File: src/rtl/mc_ctrl_pkg.sv
// Shared constants for the multicycle control unit: state encodings,
// opcode/function fields, ALU operation codes and datapath select codes.
package mc_ctrl_pkg;

  typedef enum logic [3:0] {
    ST_FETCH    = 4'd0,
    ST_DECODE   = 4'd1,
    ST_MEM_ADDR = 4'd2,
    ST_MEM_RD   = 4'd3,
    ST_MEM_WB   = 4'd4,
    ST_MEM_WR   = 4'd5,
    ST_EXEC_R   = 4'd6,
    ST_WB_R     = 4'd7,
    ST_EXEC_I   = 4'd8,
    ST_WB_I     = 4'd9,
    ST_BRANCH   = 4'd10,
    ST_JUMP     = 4'd11,
    ST_HALT     = 4'd12
  } state_t;

  localparam logic [5:0] OP_RTYPE = 6'b000000;
  localparam logic [5:0] OP_LW    = 6'b100011;
  localparam logic [5:0] OP_SW    = 6'b101011;
  localparam logic [5:0] OP_ADDI  = 6'b001000;
  localparam logic [5:0] OP_ANDI  = 6'b001100;
  localparam logic [5:0] OP_ORI   = 6'b001101;
  localparam logic [5:0] OP_BEQ   = 6'b000100;
  localparam logic [5:0] OP_J     = 6'b000010;

  localparam logic [5:0] FUNC_ADD = 6'b100000;
  localparam logic [5:0] FUNC_SUB = 6'b100010;
  localparam logic [5:0] FUNC_AND = 6'b100100;
  localparam logic [5:0] FUNC_OR  = 6'b100101;

  localparam logic [1:0] ALUC_ADD = 2'b00;
  localparam logic [1:0] ALUC_SUB = 2'b01;
  localparam logic [1:0] ALUC_AND = 2'b10;
  localparam logic [1:0] ALUC_OR  = 2'b11;

  localparam logic [1:0] SRCB_REG   = 2'b00;
  localparam logic [1:0] SRCB_FOUR  = 2'b01;
  localparam logic [1:0] SRCB_SEXT  = 2'b10;
  localparam logic [1:0] SRCB_ZEXT  = 2'b11;

  localparam logic [1:0] PCSRC_ALU    = 2'b00;
  localparam logic [1:0] PCSRC_ALUOUT = 2'b01;
  localparam logic [1:0] PCSRC_JUMP   = 2'b10;

endpackage

File: src/rtl/alu_op_decode.sv
// Combinational opcode/function decoder: picks the ALU operation and
// second-operand source for execute states and flags unsupported encodings.
module alu_op_decode
  import mc_ctrl_pkg::*;
(
  input  logic [5:0] op,
  input  logic [5:0] func,
  output logic [1:0] aluc,
  output logic [1:0] alu_src_b,
  output logic       legal
);

  always_comb begin
    aluc      = ALUC_ADD;
    alu_src_b = SRCB_SEXT;
    legal     = 1'b0;
    case (op)
      OP_RTYPE: begin
        alu_src_b = SRCB_REG;
        legal     = 1'b1;
        case (func)
          FUNC_ADD: aluc = ALUC_ADD;
          FUNC_SUB: aluc = ALUC_SUB;
          FUNC_AND: aluc = ALUC_AND;
          FUNC_OR:  aluc = ALUC_OR;
          default:  legal = 1'b0;
        endcase
      end
      OP_LW, OP_SW, OP_BEQ, OP_J, OP_ADDI: legal = 1'b1;
      OP_ANDI: begin
        alu_src_b = SRCB_ZEXT;
        aluc      = ALUC_AND;
        legal     = 1'b1;
      end
      OP_ORI: begin
        alu_src_b = SRCB_ZEXT;
        aluc      = ALUC_OR;
        legal     = 1'b1;
      end
      default: legal = 1'b0;
    endcase
  end

endmodule

File: src/rtl/mc_ctrl_unit.sv
// Moore-style control FSM for a multicycle MIPS-like datapath, sequencing
// lw/sw/R-type/I-type/beq/j through their fetch-decode-execute states.
module mc_ctrl_unit
  import mc_ctrl_pkg::*;
#(
  parameter bit ILLEGAL_HALT = 1'b0
) (
  input  logic       Clk,
  input  logic       Clrn,
  input  logic [5:0] Op,
  input  logic [5:0] Func,
  input  logic       Z,
  output logic [1:0] Aluc,
  output logic       PCWrite,
  output logic       PCWriteCond,
  output logic       IorD,
  output logic       MemRead,
  output logic       MemWrite,
  output logic       IRWrite,
  output logic       RegWrite,
  output logic       RegDst,
  output logic       MemToReg,
  output logic       ALUSrcA,
  output logic [1:0] ALUSrcB,
  output logic [1:0] PCSource,
  output logic       PCEn,
  output logic       InstrDone,
  output logic       Illegal,
  output logic [3:0] State
);

  state_t     state, state_next;
  logic [5:0] op_q, func_q;
  logic       running;
  logic [5:0] dec_op, dec_func;
  logic [1:0] dec_aluc, dec_src_b;
  logic       dec_legal;

  // Instruction fields are only live in DECODE; afterwards use the copy.
  assign dec_op   = (state == ST_DECODE) ? Op   : op_q;
  assign dec_func = (state == ST_DECODE) ? Func : func_q;

  alu_op_decode u_dec (
    .op        (dec_op),
    .func      (dec_func),
    .aluc      (dec_aluc),
    .alu_src_b (dec_src_b),
    .legal     (dec_legal)
  );

  // running holds the first FETCH back until the first edge after reset release.
  always_ff @(posedge Clk or negedge Clrn) begin
    if (!Clrn) begin
      state   <= ST_FETCH;
      op_q    <= '0;
      func_q  <= '0;
      running <= 1'b0;
    end else begin
      state   <= state_next;
      running <= 1'b1;
      if (state == ST_DECODE) begin
        op_q   <= Op;
        func_q <= Func;
      end
    end
  end

  always_comb begin
    state_next = state;
    case (state)
      ST_FETCH:    state_next = running ? ST_DECODE : ST_FETCH;
      ST_DECODE: begin
        if (!dec_legal)
          state_next = ILLEGAL_HALT ? ST_HALT : ST_FETCH;
        else begin
          case (Op)
            OP_LW, OP_SW:             state_next = ST_MEM_ADDR;
            OP_RTYPE:                 state_next = ST_EXEC_R;
            OP_ADDI, OP_ANDI, OP_ORI: state_next = ST_EXEC_I;
            OP_BEQ:                   state_next = ST_BRANCH;
            OP_J:                     state_next = ST_JUMP;
            default:                  state_next = ST_FETCH;
          endcase
        end
      end
      ST_MEM_ADDR: state_next = (op_q == OP_SW) ? ST_MEM_WR : ST_MEM_RD;
      ST_MEM_RD:   state_next = ST_MEM_WB;
      ST_EXEC_R:   state_next = ST_WB_R;
      ST_EXEC_I:   state_next = ST_WB_I;
      ST_HALT:     state_next = ST_HALT;
      default:     state_next = ST_FETCH;
    endcase
  end

  always_comb begin
    Aluc        = ALUC_ADD;
    PCWrite     = 1'b0;
    PCWriteCond = 1'b0;
    IorD        = 1'b0;
    MemRead     = 1'b0;
    MemWrite    = 1'b0;
    IRWrite     = 1'b0;
    RegWrite    = 1'b0;
    RegDst      = 1'b0;
    MemToReg    = 1'b0;
    ALUSrcA     = 1'b0;
    ALUSrcB     = SRCB_REG;
    PCSource    = PCSRC_ALU;
    InstrDone   = 1'b0;
    Illegal     = 1'b0;
    if (running) begin
      case (state)
        ST_FETCH: begin
          MemRead = 1'b1;
          IRWrite = 1'b1;
          ALUSrcB = SRCB_FOUR;
          PCWrite = 1'b1;
        end
        ST_DECODE: begin
          ALUSrcB = SRCB_SEXT;
          Illegal = !dec_legal;
        end
        ST_MEM_ADDR: begin
          ALUSrcA = 1'b1;
          ALUSrcB = SRCB_SEXT;
        end
        ST_MEM_RD: begin
          MemRead = 1'b1;
          IorD    = 1'b1;
        end
        ST_MEM_WB: begin
          RegWrite  = 1'b1;
          MemToReg  = 1'b1;
          InstrDone = 1'b1;
        end
        ST_MEM_WR: begin
          MemWrite  = 1'b1;
          IorD      = 1'b1;
          InstrDone = 1'b1;
        end
        ST_EXEC_R, ST_EXEC_I: begin
          ALUSrcA = 1'b1;
          ALUSrcB = dec_src_b;
          Aluc    = dec_aluc;
        end
        ST_WB_R: begin
          RegWrite  = 1'b1;
          RegDst    = 1'b1;
          InstrDone = 1'b1;
        end
        ST_WB_I: begin
          RegWrite  = 1'b1;
          InstrDone = 1'b1;
        end
        ST_BRANCH: begin
          ALUSrcA     = 1'b1;
          Aluc        = ALUC_SUB;
          PCWriteCond = 1'b1;
          PCSource    = PCSRC_ALUOUT;
          InstrDone   = 1'b1;
        end
        ST_JUMP: begin
          PCWrite   = 1'b1;
          PCSource  = PCSRC_JUMP;
          InstrDone = 1'b1;
        end
        default: ;
      endcase
    end
  end

  assign PCEn  = PCWrite | (PCWriteCond & Z);
  assign State = state;

endmodule
File: config.mk
export PLATFORM = asap7
export DESIGN_NAME = mc_ctrl_unit
export DESIGN_NICKNAME = d
export VERILOG_FILES = /design/src/rtl/mc_ctrl_pkg.sv /design/src/rtl/alu_op_decode.sv /design/src/rtl/mc_ctrl_unit.sv
export SDC_FILE = /design/constraint.sdc
export NUM_CORES = 1
export LEC_CHECK = 0
export ABC_AREA = 1
export BUFFER_PORTS_ARGS = -buffer_cell BUFx4_ASAP7_75t_R
export CAP_MARGIN = 25
export CORE_UTILIZATION = 40
export CORNER = WC
export DETAILED_ROUTE_END_ITERATION = 8
export PLACE_DENSITY = 0.65
export SYNTH_ARGS = -nofsm -noshare
export SYNTH_HDL_FRONTEND = slang
export SYNTH_SLANG_ARGS = --single-unit
File: constraint.sdc
# times in ps, capacitances in fF
create_clock -name Clk -period 451 [get_ports Clk]
set_clock_uncertainty 15 [all_clocks]
set_input_delay 22.55 -clock Clk [delete_from_list [all_inputs] [get_ports Clk]]
set_output_delay 22.55 -clock Clk [all_outputs]
set_load 2 [all_outputs]
After elaboration in Yosys (flattened, before gate mapping)
Index checks and enable logic that the tools add are counted.
{"block": "word_totals", "out_inout_bits": 23, "wordCells": 96, "inputBits": 15, "regBits": 17}
{"block": "op_classes", "n_reduce_logical": 17, "bitwise": 2, "n_mux": 42, "eq_ne": 31}
{"op": "$eq A6 B6 Y1 const B", "n": 9}
{"op": "$eq A6 B4 Y1 const B", "n": 6}
{"op": "$pmux W4 S7", "n": 1}
{"op": "$mux W1", "n": 26}
{"op": "$eq A4 B4 Y1 const B", "n": 5}
{"op": "$pmux W4 S5", "n": 1}
{"op": "$pmux W2 S3", "n": 3}
{"op": "$eq A4 B3 Y1 const B", "n": 4}
{"op": "$reduce_or A2 Y1", "n": 7}
{"op": "$eq A6 B2 Y1 const B", "n": 2}
{"op": "$eq A6 B3 Y1 const B", "n": 2}
{"op": "$logic_not A6 Y1", "n": 2}
{"op": "$mux W6", "n": 2}
{"op": "$pmux W2 S2", "n": 3}
{"op": "$eq A4 B2 Y1 const B", "n": 2}
{"op": "$reduce_or A4 Y1", "n": 2}
{"op": "$reduce_or A7 Y1", "n": 1}
{"op": "$mux W2", "n": 3}
{"op": "$reduce_or A3 Y1", "n": 2}
{"op": "$reduce_or A6 Y1", "n": 1}
{"op": "$eq A4 B1 Y1 const B", "n": 1}
{"op": "$logic_not A4 Y1", "n": 1}
{"op": "$mux W4", "n": 1}
{"op": "$mux W3", "n": 1}
{"op": "4 further kinds", "n": 4}

Logic depth before layout (Yosys ltp)
Gate-level depths: netlist of the first run.
{"block": "logic_depth", "word_depth": 9, "mapped_depth": 13, "depth_no_buf": 11}

Modules after synthesis
From an unflattened synthesis of the first run, not the netlist that was laid out.
{"block": "hier_totals", "cells_unflattened": 184, "hier_area_um2": 22.876}
{"mod": "mc_ctrl_unit", "area_per_inst_um2": 18.867, "seq_area_each_um2": 6.444, "cells_each": 147, "instances": 1}
{"mod": "alu_op_decode", "area_per_inst_um2": 4.010, "seq_area_each_um2": 0.000, "cells_each": 37, "instances": 1}

Least setup slack after synthesis of the first run
No wires, ideal clock.
{"block": "synth_timing", "path_kind": "register to register", "start": "reg state[0] (netlist: State[0])", "end": "reg state[2] (netlist: State[2])", "required_time_ps": 399.9, "setup_time_ps": 36.1, "arrival_ps": 423.3, "stages_incl_launch_ff": 11, "path_buffers": 0, "synth_period_minus_slack_ps": 474.4, "setup_slack_ps": -23.4, "cell_sequence": "DFFASRHQNx1 > INVx2 > NAND2x2 > OAI21x1 > NAND2x1 > INVx2 > NOR2x1 > AOI21x1 > OAI21x1 > OAI21x1 > NAND2x1"}
{"block": "synth_between", "word_cells_on_any_way": 27, "classes_between": "17 x eq/ne; 6 x mux; 4 x reduce/logical"}
{"element": "start: declaration", "line": "mc_ctrl_unit.sv:32", "source": "state_t state, state_next;"}
{"element": "start signal: assignment", "line": "mc_ctrl_unit.sv:59", "source": "state <= state_next;"}
{"element": "$eq A4 B1 Y1 *", "line": "mc_ctrl_unit.sv:40", "source": "assign dec_op = (state == ST_DECODE) ? Op : op_q;"}
{"element": "$mux W6 *"}
{"element": "net dec_op[2]", "line": "mc_ctrl_unit.sv:35", "source": "logic [5:0] dec_op, dec_func;"}
{"element": "$eq A6 B6 Y1 (tied with other cells)", "line": "alu_op_decode.sv:17", "source": "case (op)"}
{"element": "$reduce_or A7 Y1 (no source line)"}
{"element": "$pmux W1 S2 *", "line": "alu_op_decode.sv:17"}
{"element": "$mux W4 *", "line": "mc_ctrl_unit.sv:73", "source": "if (!dec_legal)"}
{"element": "$pmux W4 S7 *", "line": "mc_ctrl_unit.sv:70", "source": "case (state)"}
{"element": "net state_next[2]", "line": "mc_ctrl_unit.sv:32"}
The timed path passes the listed nets; every way through them passes the cells marked *.

Worst setup path in the final report of the first run
{"block": "layout_timing", "start": "reg state[1] (netlist: State[1])", "end": "out Aluc[0]"}
{"block": "layout_between", "elab_chain_cells": 7, "word_cells_on_any_way": 17, "classes_between": "9 x eq/ne; 6 x mux; 2 x reduce/logical"}
{"element": "$eq A4 B1 Y1 *", "line": "mc_ctrl_unit.sv:41", "source": "assign dec_func = (state == ST_DECODE) ? Func : func_q;"}
{"element": "$mux W6 *"}
{"element": "net dec_func[4]", "line": "mc_ctrl_unit.sv:35"}
{"element": "$eq A6 B6 Y1", "line": "alu_op_decode.sv:21", "source": "case (func)"}
{"element": "$pmux W2 S3 *", "line": "alu_op_decode.sv:21"}
{"element": "$pmux W2 S3 *", "line": "alu_op_decode.sv:17"}
{"element": "$pmux W2 S2 *", "line": "mc_ctrl_unit.sv:112", "source": "case (state)"}
{"element": "$mux W2 *", "line": "mc_ctrl_unit.sv:111", "source": "if (running) begin"}
{"element": "end: declaration", "line": "mc_ctrl_unit.sv:13", "source": "output logic [1:0] Aluc,"}
Marked as above.

==> results.txt, run 1 <==
status: finished with violations
failing checks: setup timing
Final period util: 1.27
# diodes: 0
critical path launch point type: flip-flop
GRT Residual Overflow: 0
mapped cell area: 22.2 um^2
H-tree levels: 1
WL M4: 43 um
DRC Markers: 0
Layout area overhead: 63.7%
post-layout worst setup margin: -122 ps
CP Data Arrival Time: 535 ps
commonest cells in the netlist: INVx1, OAI21x1, DFFASRHQNx1, NAND2x1, AO21x1
Top Metal Used: M5
critical-path maximum fanout: 7
r2r startpoint: State[1]
area of the multi-input gates: 14.8 um^2
vias in the first global route: 1855
final hold violations: 0
Slew headroom: 0.632
Setup Crit Path Kind: reg -> out
Mapped Cells: 182
GPL Wtd Cong: 0.566
die area: 89.4 um^2
pre-CTS WS: -67.3 ps
final setup violation count: 18
crit-path most repeated cell: BUFx6f
via count: 1981
post-synthesis compound-gate area fraction: 0.260
min cycle time layout: 573 ps
DIE WIDTH: 9.46 um
DRT Wirelength: 530 um
area share of and/or/nand/nor cells after synthesis: 0.344
die span in y: 9.46 um
Reg2Reg Setup Slack: -67 ps
RSZ-0062 raised after global routing: true
worst hold path type: in -> reg
count leader, synth: INVx1
Yosys top cell area share: 0.290
first-pass GRT wire length: 820 um
Slew @ Worst Pin: 118 ps
max_cap viols: 0
Reg2Reg Depth: 14
Initial Utilization: 0.412
fin cells: 360
average cell area after synthesis: 0.122 um^2
dpl hpwl: 410 um
required time worst endpoint: 413 ps
Worst-path clk slew: 45 ps
Top FF cell, synth: DFFASRHQNx1
P_leak: 0.517 uW
post-synth top area cell: DFFASRHQNx1
Seq cells post-synth: 17
register area share after synthesis: 0.290
first drt pass iteration count: 2
Core ar.: 53.9 um^2
Max Slew Vio Count: 0
async set or reset register ratio after synthesis: 1.00
yosys warns: 1
Layout fillers: 291
Worst Hold Endpoint: State[0]
share of cells above drive strength 1: 0.526
Worst Hold Path Cells: 3
clock insertion delay at the later pin of the skew report: 67 ps
clock sinks: 17
CP max-delay cell: DFFASRHQNx1
DR vias/cell: 5.50
WL M2: 194 um
FF+latch area: 6.44 um^2
fin nets: 322
post-synthesis adder-cell area fraction: 0
port bufs: 37
largest cells by area after synthesis: DFFASRHQNx1, OAI21x1, NAND2x1
M3 wire length: 277 um
R2R Path End: State[1]
Max VDD drop: 2.86 mV
Total GRT Usage: 0.0720
Fmax achieved: 1.75 GHz
root buffer cell: BUFx2
Crit. End Element: output port
main combinational cell family by area after synthesis: simple AND/OR/NAND/NOR gates
PwrDens: 10700 nW/um^2
CTS tree: built
# rows: 27
Yosys cell types: 25
cts bufs inserted: 3
xor and xnor area share after synthesis: 0
initial DRC count: 67
Worst Hold Launch: Op[1]
dpl cells: 323
CP max stage delay: 102 ps
Final ANT Viol Nets: 0
Avg WL per Cell: 1.47 um
largest net degree at the start of global routing: 18
Critical Path, Cell by Cell: BUFx3 -> INVx8 -> NOR2x2 -> BUFx6f -> BUFx6f -> NAND3x1 -> OAI21x1 -> NOR2x1 -> BUFx3 -> NAND3x1 -> AOI21x1 -> AOI21x1 -> OAI21x1 -> BUFx6f
deepest clock path buffer count: 2
I/O pin cnt: 38
[how the worst max path moves through the flow]
| stage | slack (ps) | endpoint | from | cells after the start |
|---|---|---|---|---|
| 2_1_floorplan | -9 | State[2] | State[0] | 11 |
| 3_3_place_gp | -61 | Aluc[1] | State[1] | 12 |
| 3_5_place_dp | -67 | Aluc[1] | State[1] | 10 |
| 4_1_cts | -124 | Aluc[1] | State[1] | 10 |
| 5_1_grt | -144 | Aluc[0] | State[1] | 14 |
| 6_report | -122 | Aluc[0] | State[1] | 14 |
[state kept, by name, indices dropped and copies added (netlist names)]
register,count
func_q,6
op_q,6
State,4
running,1
[area by class of cell]
class	instances	area share
Multi-Input combinational cell	126	0.407
Timing Repair Buffer	111	0.300
Sequential cell	17	0.177
Tap cell	54	0.0433
Inverter	30	0.0425
Tie cell	18	0.0216
Clock buffer	4	0.00801
[routing by layer]
| metal | vias up | global-route usage |
|---|---|---|
| M1 | 818 | - |
| M2 | 1052 | 0.156 |
| M3 | 93 | 0.153 |
| M4 | 18 | 0.0180 |
| M5 | 0 | 0.0213 |
| M6 | 0 | 0 |
| M7 | - | 0 |
[per-stage QoR]
stage / total power (uW) / TNS, ps / util / area, um^2 / hold slack [ps]
4_1_cts: 359 / -1067 / 0.639 / 34.5 / 3.57
3_3_place_gp: 302 / -369 / 0.574 / 31.0 / 23.5
5_1_grt: 406 / -1396 / 0.675 / 36.4 / 1.77
2_1_floorplan: 232 / -28.3 / - / 23.2 / -20.7
6_report: 390 / -1044 / 0.675 / 36.4 / 5.55
3_5_place_dp: 303 / -403 / 0.574 / 31.0 / 23.6
[critical path, delay by kind of cell, from the launching register on]
kind            cells  cell delay (ps)
buf+inv             6              194
compound gates      4               87
simple gates        4               84
flops               1              102
[cell families after synthesis]
kind of cell,count (synthesis)
buf+inv,39
other cells,1
simple gates,71
compound gates,54
flops,17
[placed cells by master (no fill, tap or decap), drive strengths merged, types with 10 or more instances in the layout]
cell type / count
NOR2: 16
BUF: 115
TIEHI: 18
AND2: 10
INV: 30
AO21: 15
NAND2: 20
DFFASRHQN: 17
OAI21: 23
AND3: 10
[where the power goes]
part           internal, uW  switching, uW
sequential             53.5           8.82
clock                  7.03           11.0
combinational           153            156
total                   213            176
[what timing repair did]
item,4_1_cts,5_1_grt
setup endpoints to repair,17,22
gates resized for setup,53,21
hold endpoints to repair,18,0
hold buffers,4,0
setup buffers,16,15
cloned,1,0
pin swaps,14,14
(Power assumes the default switching activity.)
==> inputs of run 2 (changes only) <==
--- a/config.mk
+++ b/config.mk
@@ -5,7 +5,6 @@
 export SDC_FILE = /design/constraint.sdc
 export NUM_CORES = 1
 export LEC_CHECK = 0
-export ABC_AREA = 1
 export BUFFER_PORTS_ARGS = -buffer_cell BUFx4_ASAP7_75t_R
 export CAP_MARGIN = 25
 export CORE_UTILIZATION = 40
==> results.txt, run 2 <==
deepest clock path buffer count: 2
Seq cells post-synth: 17
die area: 88.1 um^2
placed cell area: 29.2 um^2
count leader, synth: INVx1
via count: 2003
Pwr Total: 266 uW
initial DRC count: 13
final hold violations: 0
Top FF cell, synth: DFFASRHQNx1
post-synth top area cell: DFFASRHQNx1
most common cell after layout, fill and taps aside: BUFx2
yosys warns: 1
Core ar.: 53.5 um^2
share of cells above drive strength 1: 0.530
Mapped Cells: 183
clock sinks: 17
I/O pin cnt: 38
first-pass GRT wire length: 835 um
largest cells by area after synthesis: DFFASRHQNx1, INVx1, AND3x1
root buffer cell: BUFx2
GPL Wtd Cong: 0.588
dpl hpwl: 403 um
async set or reset register ratio after synthesis: 1.00
DRT Wirelength: 511 um
setup tns final: -624 ps
Setup Crit Path Kind: reg -> out
worst hold path type: in -> reg
H-tree levels: 1
commonest cells in the netlist: INVx1, DFFASRHQNx1, AND3x1, BUFx2, AO21x1
R2R Path End: State[1]
Avg WL per Cell: 1.53 um
Initial Utilization: 0.408
post-layout worst setup margin: -110 ps
clock insertion delay at the later pin of the skew report: 70 ps
GRT Residual Overflow: 0
final instance area: 32.6 um^2
Slew headroom: 0.624
Yosys cell types: 34
mapped cell area: 21.8 um^2
commonest cells after routing, fill and taps aside: BUFx2, BUFx4, INVx1
Max VDD drop: 1.91 mV
P_leak: 0.474 uW
critical-path maximum fanout: 5
Yosys top cell area share: 0.295
Reg2Reg Depth: 9
Max Slew Vio Count: 0
DIE WIDTH: 9.39 um
critical path launch point type: flip-flop
Total GRT Usage: 0.0729
min cycle time layout: 561 ps
Worst Hold Launch: Op[1]
Final period util: 1.24
max_cap viols: 0
DRC Markers: 0
vias in the first global route: 1869
Fmax achieved: 1.78 GHz
CP Capture Point: Illegal
average cell area after synthesis: 0.119 um^2
DR vias/cell: 6.02
failing checks: setup timing
Worst Setup SP: State[3]
# rows: 27
register area share after synthesis: 0.295
cts bufs inserted: 3
status: finished with violations
RSZ-0062 raised after global routing: true
# diodes: 0
Reg2Reg Setup Slack: -67 ps
first drt pass iteration count: 3
Slew @ Worst Pin: 120 ps
fin nets: 295
required time worst endpoint: 413 ps
r2r startpoint: State[3]
Layout area overhead: 49.5%
final setup violation count: 9
CP Data Arrival Time: 524 ps
CTS tree: built
port bufs: 37
Crit. End Element: output port
PwrDens: 8140 nW/um^2
Worst-path clk slew: 51 ps
Final ANT Viol Nets: 0
die span in y: 9.39 um
largest net degree at the start of global routing: 18
[run 2: final cells by class]
cell class                      instances  area [um^2]
Clock buffer                            3        0.219
Clock inverter                          1       0.0875
Fill cell                             321         20.9
Inverter                               28         1.30
Multi-Input combinational cell        118         12.8
Sequential cell                        17         6.44
Tap cell                               54         1.57
Tie cell                               18        0.787
Timing Repair Buffer                   94         9.39
[run 2: kinds of logic after synthesis]
| group | synth area share |
|---|---|
| buffers and inverters | 0.135 |
| AND/OR/NAND/NOR | 0.338 |
| flip-flops | 0.295 |
| adder cells (fa/ha/maj) | 0.00601 |
| other | 0.00200 |
| XOR/XNOR | 0.0220 |
| AO/OA/AOI/OAI | 0.202 |
[run 2: per-stage QoR]
step / setup WS [ps] / utilization / hold WS [ps] / cells
5_1_grt: -127 / 0.609 / 7.10 / 333
6_report: -110 / 0.609 / 6.66 / 333
4_1_cts: -114 / 0.602 / 7.05 / 331
2_1_floorplan: -2.00 / - / -20.7 / 200
3_5_place_dp: -48.1 / 0.546 / 23.9 / 308
3_3_place_gp: -47.0 / 0.546 / 23.7 / 308
[run 2: routing by layer]
layer | GRT usage | wire length, um | share of wire | vias to the layer above
M4 | 0.0214 | 53 | 0.10 | 18
M6 | 0 | 0 | 0 | 0
M1 | - | - | - | 806
M5 | 0.0166 | 12 | 0.023 | 0
M3 | 0.148 | 244 | 0.48 | 129
M7 | 0 | 0 | 0 | -
M2 | 0.167 | 201 | 0.39 | 1050
[run 2: critical path, cell delays in order, from the launching register on]
cell and delay, ps:
DFFASRHQNx1 119, AND2x4 49, BUFx6f 28, AND5x2 57, AO21x1 27, AND5x1 62
AO221x1 54, NOR3x1 26, BUFx6f 30
[run 2: where the power goes]
part           total, uW  switching [uW]  internal, uW
clock network       18.9            12.6          6.30
logic                181            79.8           101
registers           65.2            11.3          53.8
total                266             104           161
[run 2: how the worst min path moves through the flow]
stage | endpoint | cells past startpoint | slack, ps
6_report | State[3] | 4 | 7
3_3_place_gp | func_q[4] | 1 | 24
5_1_grt | State[3] | 4 | 7
3_5_place_dp | func_q[4] | 1 | 24
4_1_cts | State[3] | 4 | 7
2_1_floorplan | State[0] | 0 | -21
[run 2: what timing repair did]
action                                 4_1_cts  5_1_grt
pin swaps                                   11        8
cloned                                       1        0
setup buffers                               10        2
endpoints found under the hold margin       20        0
setup endpoints to repair                   15       17
gates resized for setup                     39       11
hold buffers                                 9        0
==> inputs of run 3 (changes only) <==
--- a/config.mk
+++ b/config.mk
@@ -11,6 +11,7 @@
 export CORNER = WC
 export DETAILED_ROUTE_END_ITERATION = 8
 export PLACE_DENSITY = 0.65
+export SETUP_SLACK_MARGIN = 50.0
 export SYNTH_ARGS = -nofsm -noshare
 export SYNTH_HDL_FRONTEND = slang
 export SYNTH_SLANG_ARGS = --single-unit
==> results.txt, run 3 (same netlist as run 2, synthesis figures left out) <==
initial DRC count: 25
final setup violation count: 18
critical path launch point type: flip-flop
via count: 2050
clock insertion delay at the later pin of the skew report: 68 ps
Slew headroom: 0.628
Slew @ Worst Pin: 119 ps
Layout area overhead: 57.7%
share of cells above drive strength 1: 0.548
DR vias/cell: 5.96
post-layout worst setup margin: -112 ps
M3 wire length: 286 um
setup tns final: -1035 ps
H-tree levels: 1
Pwr Total: 309 uW
final core occ: 0.643
Fmax achieved: 1.77 GHz
CTS tree: built
final hold violations: 0
Final ANT Viol Nets: 0
# rows: 27
FF+latch area: 6.44 um^2
RSZ-0062 raised after global routing: true
Initial Utilization: 0.408
commonest cells after routing, fill and taps aside: BUFx2, BUFx6f, INVx1
Layout fillers: 311
Worst-path clk slew: 50 ps
I/O pin cnt: 38
Total GRT Usage: 0.0799
WL M2: 210 um
first drt pass iteration count: 4
P_leak: 0.512 uW
deepest clock path buffer count: 2
fin nets: 306
Core ar.: 53.5 um^2
dpl hpwl: 408 um
Max Slew Vio Count: 0
Max VDD drop: 2.24 mV
area of the multi-input gates: 13.0 um^2
largest net degree at the start of global routing: 18
critical-path maximum fanout: 6
Final period util: 1.25
most common cell after layout, fill and taps aside: BUFx2
failing checks: setup timing
GRT Residual Overflow: 0
Avg WL per Cell: 1.63 um
DRT Wirelength: 560 um
port bufs: 37
CP Data Arrival Time: 526 ps
GPL Wtd Cong: 0.539
DIE WIDTH: 9.39 um
root buffer cell: BUFx2
worst hold path type: in -> reg
clock sinks: 17
PwrDens: 8980 nW/um^2
min cycle time layout: 563 ps
DRC Markers: 0
required time worst endpoint: 413 ps
Crit. End Element: output port
WL M4: 47 um
max_cap viols: 0
status: finished with violations
die area: 88.1 um^2
pre-CTS WS: -44.4 ps
first-pass GRT wire length: 905 um
Setup Crit Path Kind: reg -> out
# diodes: 0
vias in the first global route: 1940
cts bufs inserted: 3
die span in y: 9.39 um
## run 3: changes by cell type in the layout (fill, tap and decap cells not counted), moves of 3 or more
cell	previous run	this run
BUFx4	26	23
BUFx6f	14	27
BUFx3	11	17
BUFx4f	5	0
## run 3: power by group
part / total (uW) / switching, uW / internal [uW] / leakage [uW]
logic: 220 / 88.5 / 131 / 0.462
registers: 64.8 / 10.9 / 53.8 / 0.0423
clock network: 24.3 / 11.7 / 12.6 / 0.00707
## run 3: cell type report
class / instances / area share
multi-input cells: 118 / 0.377
repair buffers: 105 / 0.317
well taps: 54 / 0.0457
inverters: 28 / 0.0377
flip-flops and latches: 17 / 0.187
clock buffers: 4 / 0.0123
tie cells: 18 / 0.0229
## run 3: stage by stage
step / instances / instance area, um^2 / hold slack (ps)
detailed placement: 309 / 29.2 / 24.3
floorplan: 200 / 22.7 / -20.7
global placement: 309 / 29.2 / 23.1
finish: 344 / 34.4 / 5.25
CTS: 337 / 33.5 / 3.38
global route: 344 / 34.4 / 0.314
## run 3: repair_timing
item | CTS | global route
gates resized for setup | 65 | 14
setup endpoints to repair | 23 | 27
pin swaps | 16 | 9
endpoints found under the hold margin | 20 | 1
hold buffers | 6 | 1
setup buffers | 18 | 6
gates cloned | 0 | 0
## run 3: final timing paths
kind / slack (ps) / startpoint / cells past startpoint / end
max in group asynchronous: 364 / Clrn / 4 / State[0]
max: -112 / State[1] / 8 / Illegal
min reg2reg: 85 / func_q[4] / 2 / func_q[4]
max reg2reg: -88 / State[1] / 10 / State[1]
min: 5 / Func[5] / 3 / func_q[5]
min in group asynchronous: 22 / Clrn / 4 / func_q[2]
## run 3: metal layers
metal  part of all wire  vias up  GRT usage
M1                    -      828          -
M2                 0.38     1079      0.172
M3                 0.51      125      0.175
M4                0.084       18     0.0172
M5                0.029        0     0.0195
M6                    0        0          0
M7                    0        -          0
## run 3: critical path, stage by stage, from the launching register on
cell and delay (ps):
DFFASRHQNx1 120, NAND2x2 27, BUFx6f 34, OR5x1 64
AOI22x1 34, AND5x1 66, AO221x1 53, NOR3x1 29
BUFx6f 31
